==> src/rtl/calc_pkg.sv <==
// Shared types for the calculator request port: command/response encodings and port FSM states.
package calc_pkg;
  localparam int CALC_W = 32;

  typedef enum logic [3:0] {
    CMD_NOP = 4'd0,
    CMD_ADD = 4'd1,
    CMD_SUB = 4'd2,
    CMD_SHL = 4'd5,
    CMD_SHR = 4'd6
  } cmd_e;

  typedef enum logic [1:0] {
    RESP_NONE = 2'd0,
    RESP_OK   = 2'd1,
    RESP_ERR  = 2'd2,
    RESP_INV  = 2'd3
  } resp_e;

  typedef enum logic [2:0] {
    ST_IDLE,
    ST_SEND1,
    ST_SEND2,
    ST_WAIT,
    ST_DONE
  } port_state_e;

  typedef struct packed {
    logic [3:0]        cmd;
    logic [CALC_W-1:0] op1;
    logic [CALC_W-1:0] op2;
  } calc_op_t;
endpackage

==> src/rtl/calc_expect.sv <==
// Combinational reference of the calculator result, used for response checking.
// Only present when CALC_PORT_CHECK_EN is defined.
`ifdef CALC_PORT_CHECK_EN
module calc_expect
  import calc_pkg::*;
(
  input  logic [3:0]        i_cmd,
  input  logic [CALC_W-1:0] i_op1,
  input  logic [CALC_W-1:0] i_op2,
  output resp_e             o_resp,
  output logic [CALC_W-1:0] o_data
);
  logic [CALC_W:0] w_sum;
  assign w_sum = {1'b0, i_op1} + {1'b0, i_op2};

  always_comb begin
    o_resp = RESP_NONE;
    o_data = '0;
    case (i_cmd)
      CMD_NOP: o_resp = RESP_NONE;
      CMD_ADD: begin
        if (w_sum[CALC_W]) o_resp = RESP_ERR;
        else begin
          o_resp = RESP_OK;
          o_data = w_sum[CALC_W-1:0];
        end
      end
      CMD_SUB: begin
        if (i_op1 < i_op2) o_resp = RESP_ERR;
        else begin
          o_resp = RESP_OK;
          o_data = i_op1 - i_op2;
        end
      end
      CMD_SHL: begin
        o_resp = RESP_OK;
        o_data = i_op1 << i_op2[4:0];
      end
      CMD_SHR: begin
        o_resp = RESP_OK;
        o_data = i_op1 >> i_op2[4:0];
      end
      default: o_resp = RESP_INV;
    endcase
  end
endmodule
`endif

==> src/rtl/calc_req_port.sv <==
// Per-channel request issuer: accepts {cmd,op1,op2}, drives the two-cycle request, waits for the
// channel response or a timeout, and returns the result. CALC_PORT_CHECK_EN adds result checking.
module calc_req_port
  import calc_pkg::*;
#(
  parameter int TIMEOUT = 10,
  parameter int CNT_W   = 4
) (
  input  logic              c_clk,
  input  logic              reset,
  input  logic              op_valid,
  output logic              op_ready,
  input  logic [3:0]        op_cmd,
  input  logic [CALC_W-1:0] op_data1,
  input  logic [CALC_W-1:0] op_data2,
  output logic [3:0]        req_cmd_out,
  output logic [CALC_W-1:0] req_data_out,
  input  logic [1:0]        calc_resp_in,
  input  logic [CALC_W-1:0] calc_data_in,
  output logic              rsp_valid,
  input  logic              rsp_ready,
  output logic [1:0]        rsp_resp,
  output logic [CALC_W-1:0] rsp_data,
  output logic              rsp_timeout,
  output logic [CNT_W-1:0]  rsp_cycles,
  output logic              rsp_mismatch
);
  port_state_e       r_state, w_nx_state;
  calc_op_t          r_op, w_nx_op;
  logic [CNT_W-1:0]  r_cnt, w_nx_cnt;
  logic              r_op_ready, w_nx_op_ready;
  logic [3:0]        r_req_cmd, w_nx_req_cmd;
  logic [CALC_W-1:0] r_req_data, w_nx_req_data;
  logic              r_rsp_valid, w_nx_rsp_valid;
  logic [1:0]        r_rsp_resp, w_nx_rsp_resp;
  logic [CALC_W-1:0] r_rsp_data, w_nx_rsp_data;
  logic              r_rsp_timeout, w_nx_rsp_timeout;
  logic [CNT_W-1:0]  r_rsp_cycles, w_nx_rsp_cycles;
  logic              r_rsp_mismatch, w_nx_rsp_mismatch;

  // What would be captured this cycle: a nonzero response with its data, or zeros on timeout.
  logic [1:0]        w_cap_resp;
  logic [CALC_W-1:0] w_cap_data;
  logic              w_mismatch;
  assign w_cap_resp = calc_resp_in;
  assign w_cap_data = (calc_resp_in != 2'd0) ? calc_data_in : '0;

`ifdef CALC_PORT_CHECK_EN
  resp_e             w_exp_resp;
  logic [CALC_W-1:0] w_exp_data;

  calc_expect u_expect (
    .i_cmd  (r_op.cmd),
    .i_op1  (r_op.op1),
    .i_op2  (r_op.op2),
    .o_resp (w_exp_resp),
    .o_data (w_exp_data)
  );

  // Data only matters when the model says OK; a timeout matches only a NOP (expected resp 0).
  assign w_mismatch = (w_cap_resp != w_exp_resp) ||
                      ((w_exp_resp == RESP_OK) && (w_cap_data != w_exp_data));
`else
  logic w_unused;
  assign w_unused   = ^{r_op.cmd, r_op.op1};
  assign w_mismatch = 1'b0;
`endif

  always_comb begin
    w_nx_state        = r_state;
    w_nx_op           = r_op;
    w_nx_cnt          = r_cnt;
    w_nx_op_ready     = r_op_ready;
    w_nx_req_cmd      = '0;
    w_nx_req_data     = '0;
    w_nx_rsp_valid    = r_rsp_valid;
    w_nx_rsp_resp     = r_rsp_resp;
    w_nx_rsp_data     = r_rsp_data;
    w_nx_rsp_timeout  = r_rsp_timeout;
    w_nx_rsp_cycles   = r_rsp_cycles;
    w_nx_rsp_mismatch = r_rsp_mismatch;
    case (r_state)
      ST_IDLE: begin
        if (op_valid && r_op_ready) begin
          w_nx_state    = ST_SEND1;
          w_nx_op       = '{cmd: op_cmd, op1: op_data1, op2: op_data2};
          w_nx_op_ready = 1'b0;
          w_nx_req_cmd  = op_cmd;
          w_nx_req_data = op_data1;
        end
      end
      ST_SEND1: begin
        w_nx_state    = ST_SEND2;
        w_nx_req_data = r_op.op2;
      end
      ST_SEND2: begin
        w_nx_state = ST_WAIT;
        w_nx_cnt   = '0;
      end
      ST_WAIT: begin
        w_nx_cnt = r_cnt + CNT_W'(1);
        // A response arriving on the last wait cycle still counts as a capture.
        if (calc_resp_in != 2'd0 || r_cnt == CNT_W'(TIMEOUT - 1)) begin
          w_nx_state        = ST_DONE;
          w_nx_rsp_valid    = 1'b1;
          w_nx_rsp_resp     = w_cap_resp;
          w_nx_rsp_data     = w_cap_data;
          w_nx_rsp_timeout  = (calc_resp_in == 2'd0);
          w_nx_rsp_cycles   = r_cnt;
          w_nx_rsp_mismatch = w_mismatch;
        end
      end
      ST_DONE: begin
        if (rsp_ready) begin
          w_nx_state     = ST_IDLE;
          w_nx_rsp_valid = 1'b0;
          w_nx_op_ready  = 1'b1;
        end
      end
      default: w_nx_state = ST_IDLE;
    endcase
  end

  always_ff @(posedge c_clk) begin
    if (reset) begin
      r_state        <= ST_IDLE;
      r_op           <= '0;
      r_cnt          <= '0;
      r_op_ready     <= 1'b1;
      r_req_cmd      <= '0;
      r_req_data     <= '0;
      r_rsp_valid    <= 1'b0;
      r_rsp_resp     <= '0;
      r_rsp_data     <= '0;
      r_rsp_timeout  <= 1'b0;
      r_rsp_cycles   <= '0;
      r_rsp_mismatch <= 1'b0;
    end else begin
      r_state        <= w_nx_state;
      r_op           <= w_nx_op;
      r_cnt          <= w_nx_cnt;
      r_op_ready     <= w_nx_op_ready;
      r_req_cmd      <= w_nx_req_cmd;
      r_req_data     <= w_nx_req_data;
      r_rsp_valid    <= w_nx_rsp_valid;
      r_rsp_resp     <= w_nx_rsp_resp;
      r_rsp_data     <= w_nx_rsp_data;
      r_rsp_timeout  <= w_nx_rsp_timeout;
      r_rsp_cycles   <= w_nx_rsp_cycles;
      r_rsp_mismatch <= w_nx_rsp_mismatch;
    end
  end

  assign op_ready     = r_op_ready;
  assign req_cmd_out  = r_req_cmd;
  assign req_data_out = r_req_data;
  assign rsp_valid    = r_rsp_valid;
  assign rsp_resp     = r_rsp_resp;
  assign rsp_data     = r_rsp_data;
  assign rsp_timeout  = r_rsp_timeout;
  assign rsp_cycles   = r_rsp_cycles;
  assign rsp_mismatch = r_rsp_mismatch;
endmodule

==> config.mk <==
export PLATFORM = ihp-sg13g2
export DESIGN_NAME = calc_req_port
export DESIGN_NICKNAME = d
export VERILOG_FILES = /design/src/rtl/calc_pkg.sv /design/src/rtl/calc_expect.sv /design/src/rtl/calc_req_port.sv
export SDC_FILE = /design/constraint.sdc
export NUM_CORES = 1
export LEC_CHECK = 0
export BUFFER_PORTS_ARGS = -buffer_cell sg13g2_buf_1
export CAP_MARGIN = 5
export CORE_ASPECT_RATIO = 1.25
export CORE_UTILIZATION = 46
export DETAILED_ROUTE_END_ITERATION = 7
export PLACE_DENSITY_LB_ADDON = 0.1
export SYNTH_ARGS = -nofsm -noshare
export SYNTH_HDL_FRONTEND = slang
export SYNTH_SLANG_ARGS = --single-unit
export TNS_END_PERCENT = 5
==> constraint.sdc <==
create_clock -name c_clk -period 1 [get_ports c_clk]
set_input_delay 0.2 -clock c_clk [delete_from_list [all_inputs] [get_ports c_clk]]
set_output_delay 0.2 -clock c_clk [all_outputs]
set_load 0.1 [all_outputs]
Word level (Yosys, flattened, before mapping)
Index checks and enable logic that the tools add are counted.

word-level totals
  register bits = 116

cells by class
  add/subtract/negate cells = 1
  equal/unequal tests = 8
  multiplexer cells = 14
  bitwise operators = 2
  reduce and logical (&&, ||, !) cells = 14

operator list
  operator             number
  $mux 32              2
  $pmux 32 s2          1
  $pmux 3 s5           1
  $mux 3               3
  $reduce_and 3->1     3
  $pmux 4 s2           1
  $reduce_bool 2->1    4
  $eq 3x2->1 const B   2
  $ne 2x2->1 const B   3
  $add 4x1->4 const B  1
  $eq 4x4->1 const B   1
  $mux 1               4
  $pmux 1 s2           2
  $reduce_and 2->1     2
  $eq 3x1->1 const B   1
  $eq 3x3->1 const B   1
  $logic_not 3->1      1
  $reduce_or 3->1      1
  $logic_not 2->1      1
  $not 1->1            2
  $logic_and 1x1->1    1
  $logic_or 1x1->1     1

Depth between registers and ports, before layout
Gate-level depths: netlist (run 1).

  depth after elaboration = 4
  depth in mapped cells = 7
  gate-level depth less buffers = 4

Worst setup path before layout (run 1)
OpenSTA, ideal clock, no wires.

  path kind = register to register
  start = register r_op_ready, in the netlist op_ready
  end = register r_op[28] (netlist name)
  setup time = 126 ps
  arrival = 1197 ps
  setup slack = -324 ps
  stages on the path, launching flop included = 6
  period minus slack after synthesis = 1324 ps
  cells stage by stage = dfrbpq_1 -> nand3b_1 -> nor3_2 -> buf_8 -> nand2_1 -> a21oi_1

on the way
  word-level cells in the longest chain between the ends = 2

ends and longest elaborated chain
  what                        line                  source
  start: declaration          calc_req_port.sv:31   logic r_op_ready, w_nx_op_ready;
  start signal: assignment    calc_req_port.sv:142  r_op_ready <= w_nx_op_ready;
  $logic_and 1x1->1           calc_req_port.sv:84   if (op_valid && r_op_ready) begin
  $reduce_and 2->1 (no line)  n/a
  end signal: assignment      calc_req_port.sv:140  r_op <= w_nx_op;
  end: declaration            calc_req_port.sv:29   calc_op_t r_op, w_nx_op;

Every way passes these cells.
A chain may end at the register's enable or synchronous reset.

Final worst setup path (run 1)
  start = register r_state[0]
  end = register r_op[15] (netlist name)

on the way
  word-level cells in the longest chain between the ends = 2

ends and longest elaborated chain
  what                        line                  source
  start: declaration          calc_req_port.sv:28   port_state_e r_state, w_nx_state;
  start signal: assignment    calc_req_port.sv:139  r_state <= w_nx_state;
  $logic_not 3->1             calc_req_port.sv:82   case (r_state)
  $reduce_and 2->1 (no line)  n/a

Every way passes these cells.

==> results of run 1 <==
[worst paths after layout]
kind	end	depth (start not counted)
setup reg to reg	r_op[15]$_SDFFE_PP0P_	6
hold reg to reg	req_data_out[29]$_SDFF_PP0_	2
hold / removal	r_op[7]$_SDFFE_PP0P_	3
setup / recovery	r_op[15]$_SDFFE_PP0P_	6
[per-stage QoR]
stage / setup slack, ps / hold slack, ps
3_3_place_gp: -83.0 / 285
3_5_place_dp: -243 / 292
4_1_cts: -89.9 / 0.515
2_1_floorplan: -126 / 278
5_1_grt: -130 / 1.82
6_report: -45.2 / 7.19
[area by class of cell]
type | count | area (um^2)
repair buffers | 319 | 3750
flip-flops and latches | 116 | 5690
clock buffers | 49 | 1500
multi-input cells | 291 | 2680
fillers | 748 | 4040
inverters | 40 | 218
clock inverters | 12 | 65.3
tie cells | 117 | 849
[logic make-up (layout without fill, tap and decap cells)]
logic type	count (synthesis)	after routing	share of synthesized area
AOI/OAI and AO/OA	154	154	0.167
and+or+nand+nor	137	137	0.122
other	2	117	0.00163
DFF	116	116	0.637
buffers and inverters	78	420	0.0724
[registers in the layout (all words and copies together) (netlist names)]
register / flops
rsp_timeout: 1
rsp_data: 32
req_data_out: 32
rsp_cycles: 4
r_state: 3
op_ready: 1
req_cmd_out: 4
rsp_valid: 1
r_cnt: 4
rsp_resp: 2
r_op: 32
[where the power goes]
part / switching [mW] / internal [mW]
logic: 0.849 / 0.557
registers: 0.0661 / 6.57
clock network: 1.89 / 4.77
total: 2.81 / 11.9
[cell usage in the layout (no fill, tap or decap), types with 5 or more instances in the layout]
cell           instances
nand2_1               95
a21oi_1               65
dlygate4sd3_1         46
o21ai_1               40
buf_4                 53
a22oi_1               33
buf_2                 45
a21oi_2               10
buf_8                 62
a221oi_1               5
and2_1                 6
nor2_1                 7
inv_1                 52
dfrbpq_1             114
tiehi                116
buf_1                144
nand2_2                8
buf_16                18
[routing by layer]
metal	part of all wire	up-vias
Metal1	-	2524
Metal5	0	-
Metal3	0.40	91
Metal2	0.58	2149
Metal4	0.021	0
[repair_timing]
| action | 4_1_cts | 5_1_grt |
|---|---|---|
| hold buffers | 43 | 3 |
| cloned | 0 | 0 |
| pin swaps | 16 | 34 |
| gates resized for setup | 36 | 61 |
| setup buffers | 5 | 2 |
| endpoints found under the hold margin | 43 | 3 |
| endpoints found under the setup margin | 76 | 147 |
[critical path: cells and delay by family (launching register included)]
family	cells	cell delay (ps)
AND/OR/NAND/NOR	3	430
buffers and inverters	2	220
flip-flops	1	180
AO/OA/AOI/OAI	1	70
==> impl_metrics.csv, run 1 <==
group,metric,value,unit
worst_setup_path,max_stage_delay,220,ps
die,start_util,0.475,
sta,fmax,957,MHz
drt,wl,22800,um
synth,synthTopCellsByArea,"dfrbpq_1 64%, nand2_1 8.4%, a21oi_1 7.5%",
worst_setup_path,worst_ep_arrival_time,1280,ps
global_route,grt_overflow,0,
synth,netlist.area_leader.share,0.637,
worst_setup_path,startpoint,"r_state[0]$_SDFFE_PP0P_",
place,gp_congestion,0.575,
worst_setup_path,cp-start-kind,"register",
sta,clock_skew,10.9,ps
global_route,metal2_usage,0.277,
sta,finalWorstSetupSlack,-45.2,ps
synth,syn_avg_cell_area,18.3,um^2
cts,cts_tree,"done",
worst_setup_path,crit_type,"reg -> reg",
sta,setup_violations,57,
cells_and_area,antenna_cells,0,
cells_and_area,final_area,14800,um^2
synth,synth-main-ff-cell,"dfrbpq_1",
synth,yosys.area.top_type,"dfrbpq_1",
cts,cts.sinks,116,
drt,num_vias,4764,
power_and_ir_drop,power,14.7,mW
drt,drt-pass1-iter-count,4,
synth,synth_most_common_cell,"dfrbpq_1",
worst_setup_path,crit_path_end_kind,"register",
power_and_ir_drop,vdd_drop_max,26700,uV
global_route,grt_pass1_vias,4967,
cells_and_area,area_growth,65.3,%
sta,timing_worst_slew_pin_value,243,ps
synth,ys_top_cells_by_count,"116 x dfrbpq_1, 103 x nand2_1, 74 x a21oi_1",
worst_setup_path,cp_cell_sequence,"nand3b_1 -> buf_1 -> or3_2 -> buf_4 -> nand2_1 -> a21oi_2",
synth,ys_seq_elements,116,
cells_and_area,nets,1040,
place,dp_hpwl,16100,um
die,n_tap_cell,0,
cells_and_area,drive_above_1_share,0.218,
drt,drc,0,
cts,cts.path.max_buffers,3,
cts,htreeDepth,5,
synth,ys_warn_count,1,
sta,rsz0062_at_grt,"true",
synth,syn_area,8930,um^2
synth,yosysUniqueCellTypes,28,
place,dp_cells,831,
place,place_area,11800,um^2
status,violations,"max-fanout violations, negative setup slack",
die,ios,184,
die,die_width,160,um
global_route,antenna_found_initial,0,
cells_and_area,utilization,0.785,
drt,detail_route.wl_per_cell,24.2,um
die,rows,40,
global_route,grtUsagemetal4,0,
synth,ys_seq_area_frac,0.637,
global_route,grt_max_degree,17,
worst_setup_path,worstPathRequired,1230,ps
global_route,grt_pass1_wl,34400,um
worst_setup_path,critPathMaxFanout,6,
cts,clock_latency,370,ps
place,io_buffers,182,
drt,wl_metal4,481,um
sta,min_period_over_period,1.05,
drt,drt-metal2-wl,13300,um
sta,drv_fanout,1,
global_route,grt.busiest_layer,"Metal2",
status,status,"finished with violations",
global_route,track_usage,0.100,
cts,cts_buffers,49,
worst_setup_path,rr_startpoint,"r_state[0]$_SDFFE_PP0P_",
drt,route.metal3.wl,9030,um
power_and_ir_drop,power_density,997,nW/um^2
worst_setup_path,r2r_slack,-50,ps
drt,ant_nets,0,
sta,setup_tns,-944,ps
sta,slew_headroom,0.903,
drt,drt_first_iter_violations,238,
hold_path,hp-class,"in -> reg",
global_route,metal3_usage,0.142,
flow_run,drv_cap,0,
cts,cts-root-buf,"buf_8",
sta,slew_violations,0,
power_and_ir_drop,total_leakage_power,394,nW
drt,vias_per_cell,5.05,
sta,period_needed,1050,ps
die,core_area,18800,um^2
die,die_y,191,um
cells_and_area,stdcell_count,944,
hold_path,hp-start,"op_data2[7]",
synth,synthCells,487,
die,die_area,30400,um^2
sta,finalHoldViolations,0,
worst_setup_path,slowest_stage,"or3_2",
cts,cts.reportedPaths.clkPinSlew,20,ps
Power figures use the tool's default switching activity.
==> inputs of run 2 (changes only) <==
--- a/config.mk
+++ b/config.mk
@@ -8,7 +8,7 @@
 export BUFFER_PORTS_ARGS = -buffer_cell sg13g2_buf_1
 export CAP_MARGIN = 5
 export CORE_ASPECT_RATIO = 1.25
-export CORE_UTILIZATION = 46
+export CORE_UTILIZATION = 45
 export DETAILED_ROUTE_END_ITERATION = 7
 export PLACE_DENSITY_LB_ADDON = 0.1
 export SYNTH_ARGS = -nofsm -noshare
==> run 2 against run 1 <==
Compared with the run above:
- the flow still finishes with violations (max-fanout violations, negative setup slack)
- via count shrank 1.5%
- sequential share of layout area barely moved
- wire length about the same
- count of clock-buffer cells in the layout unchanged
- hold slack better by 5.3 ps
- total power down 0.27%
- combinational power is essentially flat
==> impl_metrics.csv, run 2 (same netlist as run 1, synthesis figures left out) <==
group,metric,value,unit
status,status,"finished with violations",
status,violations,"max-fanout violations, negative setup slack",
worst_setup_path,max_stage_delay,260,ps
sta,period_needed,1070,ps
die,die_area,31000,um^2
hold_path,hp-class,"in -> reg",
sta,finalHoldViolations,0,
worst_setup_path,worstPathRequired,1240,ps
die,n_tap_cell,0,
drt,drc,0,
flow_run,drv_cap,0,
cts,cts.reportedPaths.clkPinSlew,20,ps
cells_and_area,final_area,14800,um^2
global_route,grt_pass1_vias,4780,
cts,cts_buffers,49,
drt,wl_metal4,512,um
sta,min_period_over_period,1.07,
cells_and_area,final_cell_mix,"146 x buf_1, 116 x tiehi, 112 x dfrbpq_1, 70 x nand2_1",
worst_setup_path,critPathMaxFanout,8,
global_route,grt.busiest_layer,"Metal2",
power_and_ir_drop,power_density,994,nW/um^2
drt,drt-metal2-wl,13300,um
global_route,grt_max_degree,17,
cells_and_area,stdcell_count,941,
sta,setup_violations,33,
drt,num_vias,4692,
sta,slew_headroom,0.910,
sta,fmax,939,MHz
global_route,track_usage,0.0941,
cts,cts-root-buf,"buf_8",
worst_setup_path,crit_type,"reg -> reg",
drt,detail_route.wl_per_cell,24.2,um
place,gp_congestion,0.556,
cells_and_area,antenna_cells,0,
die,die_width,161,um
global_route,antenna_found_initial,0,
drt,drt_first_iter_violations,214,
worst_setup_path,slowest_stage,"or3_2",
place,place_area,11800,um^2
cts,cts_tree,"done",
sta,slew_violations,0,
drt,ant_nets,0,
drt,route.metal3.wl,8980,um
die,core_area,19400,um^2
global_route,metal2_usage,0.252,
cells_and_area,final_common_cell,"buf_1",
place,dp_hpwl,15800,um
worst_setup_path,worst_ep_arrival_time,1300,ps
cts,cts.sinks,116,
die,ios,184,
cells_and_area,nets,1037,
cells_and_area,drive_above_1_share,0.266,
global_route,grt_pass1_wl,32700,um
global_route,grt_overflow,0,
global_route,metal3_usage,0.138,
sta,drv_fanout,1,
sta,clock_skew,7.77,ps
worst_setup_path,critical_path.n_buffers_inverters,2,
worst_setup_path,crit_path_end_kind,"register",
cts,htreeDepth,5,
sta,setup_tns,-1520,ps
die,die_y,192,um
cts,clock_latency,370,ps
sta,timing_worst_slew_pin_value,226,ps
cts,cts.path.max_buffers,3,
drt,wl,22800,um
cells_and_area,area_growth,65.4,%
place,io_buffers,182,
hold_path,hold_depth,3,
drt,vias_per_cell,4.99,
drt,drt-pass1-iter-count,4,
worst_setup_path,cp-start-kind,"register",
die,rows,41,
place,dp_cells,830,
worst_setup_path,reg2reg_depth,6,
sta,finalWorstSetupSlack,-65.5,ps
worst_setup_path,path_delay_family,"simple AND/OR/NAND/NOR gates",
power_and_ir_drop,total_leakage_power,432,nW
sta,rsz0062_at_grt,"true",
worst_setup_path,cp_cell_sequence,"nand3b_1 -> buf_2 -> or3_2 -> buf_8 -> nand2_1 -> a21oi_1",
power_and_ir_drop,vdd_drop_max,19700,uV
global_route,grtUsagemetal4,0.00118,
worst_setup_path,crit_cells,6,
die,start_util,0.460,
run 2: cell count changes in the layout (fill, tap and decap cells not counted), moves of 2 or more:
cell | previous run | this run
a21oi_1 | 65 | 52
nand2_2 | 8 | 33
buf_8 | 62 | 56
buf_1 | 144 | 146
dlygate4sd3_1 | 46 | 40
a21oi_2 | 10 | 23
nand2_1 | 95 | 70
buf_4 | 53 | 49
dfrbpq_2 | 2 | 4
dfrbpq_1 | 114 | 112
buf_2 | 45 | 56
run 2: what timing repair did:
| item | 4_1_cts | 5_1_grt |
|---|---|---|
| setup buffers | 1 | 9 |
| pin swaps | 1 | 38 |
| resized for setup | 20 | 118 |
| hold buffers | 32 | 8 |
| endpoints found under the hold margin | 32 | 8 |
| endpoints found under the setup margin | 61 | 138 |
run 2: per-layer routing:
metal   part of all wire  vias up
Metal4             0.022        2
Metal2              0.58     2088
Metal3              0.39       91
Metal5           0.00053        -
Metal1                 -     2511
run 2: cell type report:
type | count | area [um^2]
sequential | 116 | 5690
fill | 793 | 4650
timing repair buffer | 316 | 3570
multi-input combinational | 291 | 2870
clock buffer | 49 | 1500
tie | 117 | 849
inverter | 40 | 218
clock inverter | 12 | 65.3
run 2: worst register-to-register path, delay by kind of cell (launching register included):
family,cells,stage delay (ps)
and+or+nand+nor,3,460
buffers and inverters,2,240
DFF,1,180
AOI/OAI and AO/OA,1,50
run 2: through the flow:
stage / util / hold slack, ps / power (mW) / setup WS (ps)
floorplan: - / 278 / 7.44 / -126
global placement: 0.607 / 286 / 7.81 / -73.2
detailed placement: 0.607 / 292 / 7.83 / -115
CTS: 0.719 / 0.429 / 14.6 / -26.9
global route: 0.760 / -2.09 / 15.1 / -119
finish: 0.760 / 12.5 / 14.7 / -65.5
run 2: worst paths after layout:
kind                           startpoint                  endpoint  slack (ps)
hold / removal            calc_data_in[6]  rsp_data[6]$_SDFFE_PP0P_          10
setup / recovery  r_state[0]$_SDFFE_PP0P_     r_op[24]$_SDFFE_PP0P_         -70
setup reg to reg  r_state[0]$_SDFFE_PP0P_     r_op[24]$_SDFFE_PP0P_         -70
hold reg to reg      r_op[1]$_SDFFE_PP0P_      r_op[1]$_SDFFE_PP0P_         290
run 2: power breakdown:
part / internal, mW / total [mW] / switching (mW)
registers: 6.58 / 6.65 / 0.0733
logic: 0.548 / 1.41 / 0.866
clock network: 4.77 / 6.60 / 1.84
total: 11.9 / 14.7 / 2.78
==> inputs of run 3 (changes only) <==
--- a/config.mk
+++ b/config.mk
@@ -6,9 +6,9 @@
 export NUM_CORES = 1
 export LEC_CHECK = 0
 export BUFFER_PORTS_ARGS = -buffer_cell sg13g2_buf_1
-export CAP_MARGIN = 5
 export CORE_ASPECT_RATIO = 1.25
 export CORE_UTILIZATION = 45
+export CTS_BUF_LIST = sg13g2_buf_4
 export DETAILED_ROUTE_END_ITERATION = 7
 export PLACE_DENSITY_LB_ADDON = 0.1
 export SYNTH_ARGS = -nofsm -noshare
==> constraint.sdc (replaced) <==
create_clock -name c_clk -period 1.4 [get_ports c_clk]
set_input_delay 0.28 -clock c_clk [delete_from_list [all_inputs] [get_ports c_clk]]
set_output_delay 0.28 -clock c_clk [all_outputs]
set_load 0.1 [all_outputs]
==> run 3 against run 2 <==
Compared with the run above:
- the flow finishes with violations (max-fanout violations)
- count of clock-buffer cells in the layout stayed put
- utilization is 14 points lower
- via count is 10% lower
- register-to-register slack better by 220 ps
- setup slack better by 220 ps
- die area stayed put
- sequential power is 29% lower
==> impl_metrics.csv, run 3 (same netlist as run 1, synthesis figures left out) <==
group,metric,value,unit
place,io_buffers,182,
power_and_ir_drop,power_frac_comb,0.095,
place,gp_congestion,0.561,
power_and_ir_drop,pwr-share-seq,0.617,
cells_and_area,stdcell_count,867,
drt,route.metal3.wl,8430,um
global_route,grt_pass1_wl,30800,um
hold_path,hp-class,"in -> reg",
cts,clock_latency,380,ps
sta,clock_skew,12.7,ps
worst_setup_path,max_stage_delay,240,ps
sta,fmax,801,MHz
sta,slew_headroom,0.818,
die,die_area,31000,um^2
cells_and_area,nets,963,
cells_and_area,final_cell_mix,"226 x buf_1, 116 x dfrbpq_1, 116 x tiehi, 103 x nand2_1, 74 x a21oi_1",
cells_and_area,drive_above_1_share,0.0796,
worst_setup_path,worstPathRequired,1650,ps
worst_setup_path,regToRegEndpoint,"req_data_out[14]$_SDFF_PP0_",
sta,setup_tns,0,ps
global_route,grt_pass1_vias,4534,
sta,finalHoldViolations,0,
die,start_util,0.460,
die,n_tap_cell,0,
global_route,antenna_found_initial,0,
drt,drt-pass1-iter-count,4,
power_and_ir_drop,p_clk_frac,0.288,
worst_setup_path,slowest_stage,"dfrbpq_1",
drt,ant_nets,0,
cells_and_area,final_common_cell,"buf_1",
die,die_width,161,um
cells_and_area,regArea,5680,um^2
global_route,grt_overflow,0,
power_and_ir_drop,vdd_drop_max,17700,uV
cts,htreeDepth,5,
place,dpl_worst_slack,77.7,ps
worst_setup_path,critPathMaxFanout,8,
sta,setup_violations,0,
drt,wl,19600,um
cts,cts.path.max_buffers,3,
cts,cts.sinks,116,
place,dp_cells,806,
global_route,grt_max_degree,17,
worst_setup_path,crit_path_end_kind,"register",
flow_run,drv_cap,0,
drt,drt_first_iter_violations,197,
worst_setup_path,worst_ep_arrival_time,1500,ps
sta,period_needed,1250,ps
worst_setup_path,critical_path.n_buffers_inverters,3,
cells_and_area,area_growth,34.3,%
drt,detail_route.wl_per_cell,22.6,um
power_and_ir_drop,total_leakage_power,512,nW
cts,cts-root-buf,"buf_4",
die,rows,41,
power_and_ir_drop,power_density,639,nW/um^2
cts,cts_buffers,49,
status,status,"finished with violations",
place,dp_hpwl,15700,um
power_and_ir_drop,switchingPower,1.50,mW
worst_setup_path,cp_cell_sequence,"nand3b_1 -> nor4_1 -> buf_2 -> buf_1 -> a22oi_1 -> inv_1",
worst_setup_path,path_delay_family,"buffers and inverters",
drt,drc,0,
die,die_y,192,um
status,violations,"max-fanout violations",
worst_setup_path,startpoint,"r_state[0]$_SDFFE_PP0P_",
drt,drt-metal2-wl,10900,um
sta,drv_fanout,1,
drt,wl_metal4,252,um
worst_setup_path,crit_end,"req_data_out[14]$_SDFF_PP0_",
power_and_ir_drop,power.internal,6.17,mW
sta,finalWorstSetupSlack,152,ps
cts,cts_tree,"done",
sta,min_period_over_period,0.891,
die,core_area,19400,um^2
die,ios,184,
cells_and_area,antenna_cells,0,
worst_setup_path,crit_type,"reg -> reg",
power_and_ir_drop,netSwitchingFraction,0.195,
worst_setup_path,r2r_slack,150,ps
sta,rsz0062_at_grt,"false",
cts,cts.reportedPaths.clkPinSlew,40,ps
sta,timing_worst_slew_pin_value,455,ps
global_route,track_usage,0.0878,
drt,num_vias,4208,
cells_and_area,multi_input_area,2580,um^2
sta,slew_violations,0,
worst_setup_path,crit_cells,6,
drt,vias_per_cell,4.85,
worst_setup_path,rr_startpoint,"r_state[0]$_SDFFE_PP0P_",
worst_setup_path,cp-start-kind,"register",
cells_and_area,fillCellCount,1054,
worst_setup_path,reg2reg_depth,6,
[run 3: cell count changes in the layout (fill, tap and decap cells not counted), sizes merged]
| cell | change |
|---|---|
| dlygate4sd3 | -40 |
| buf | -34 |
[run 3: cell type report]
type | instances | area share
Sequential cell | 116 | 0.474
Multi-Input combinational cell | 291 | 0.215
Timing Repair Buffer | 242 | 0.157
Tie cell | 117 | 0.0708
Clock buffer | 49 | 0.0593
Inverter | 40 | 0.0182
Clock inverter | 12 | 0.00545
[run 3: worst register-to-register path, stage by stage, from the launching register on]
cell and delay, ps:
dfrbpq_1 240, nand3b_1 160, nor4_1 200, buf_2 190, buf_1 180, a22oi_1 110
inv_1 40
[run 3: power by group through the flow]
stage | sequential (mW) | combinational [mW] | clock, mW
after floorplan | 5.02 | 0.287 | 0
after global placement | 4.77 | 0.719 | 0
after detailed placement | 4.78 | 0.727 | 0
after CTS | 4.73 | 0.730 | 2.25
after global routing | 4.74 | 0.794 | 2.44
final | 4.73 | 0.730 | 2.21
[run 3: stage by stage]
step | total power [mW] | utilization | area (um^2) | hold slack, ps
after floorplan | 5.31 | - | 9760 | 278
after detailed placement | 5.50 | 0.577 | 11200 | 287
after global routing | 7.97 | 0.618 | 12000 | 6.09
after CTS | 7.71 | 0.617 | 12000 | 32.1
after global placement | 5.49 | 0.577 | 11200 | 284
final | 7.67 | 0.618 | 12000 | 50.6
[run 3: worst min path at each step]
stage / start / to / cells past startpoint
final: op_cmd[3] / req_cmd_out[3]$_SDFF_PP0_ / 2
after floorplan: r_op[0]$_SDFFE_PP0P_ / req_data_out[0]$_SDFF_PP0_ / 2
after global routing: op_cmd[1] / req_cmd_out[1]$_SDFF_PP0_ / 2
after global placement: r_op[1]$_SDFFE_PP0P_ / req_data_out[1]$_SDFF_PP0_ / 2
after CTS: op_cmd[3] / req_cmd_out[3]$_SDFF_PP0_ / 2
after detailed placement: r_op[29]$_SDFFE_PP0P_ / req_data_out[29]$_SDFF_PP0_ / 2
[run 3: per-layer routing]
| layer | global-route usage | part of all wire | up-vias |
|---|---|---|---|
| Metal5 | 0 | 0.00051 | - |
| Metal4 | 0 | 0.013 | 5 |
| Metal3 | 0.133 | 0.43 | 42 |
| Metal2 | 0.229 | 0.56 | 1804 |
| Metal1 | - | - | 2357 |
[run 3: repair_timing]
action / in CTS / in global routing
setup buffers: 0 / 0
hold buffers: 0 / 0
endpoints found under the setup margin: 0 / 2
endpoints found under the hold margin: 0 / 0
gates resized for setup: 0 / 1
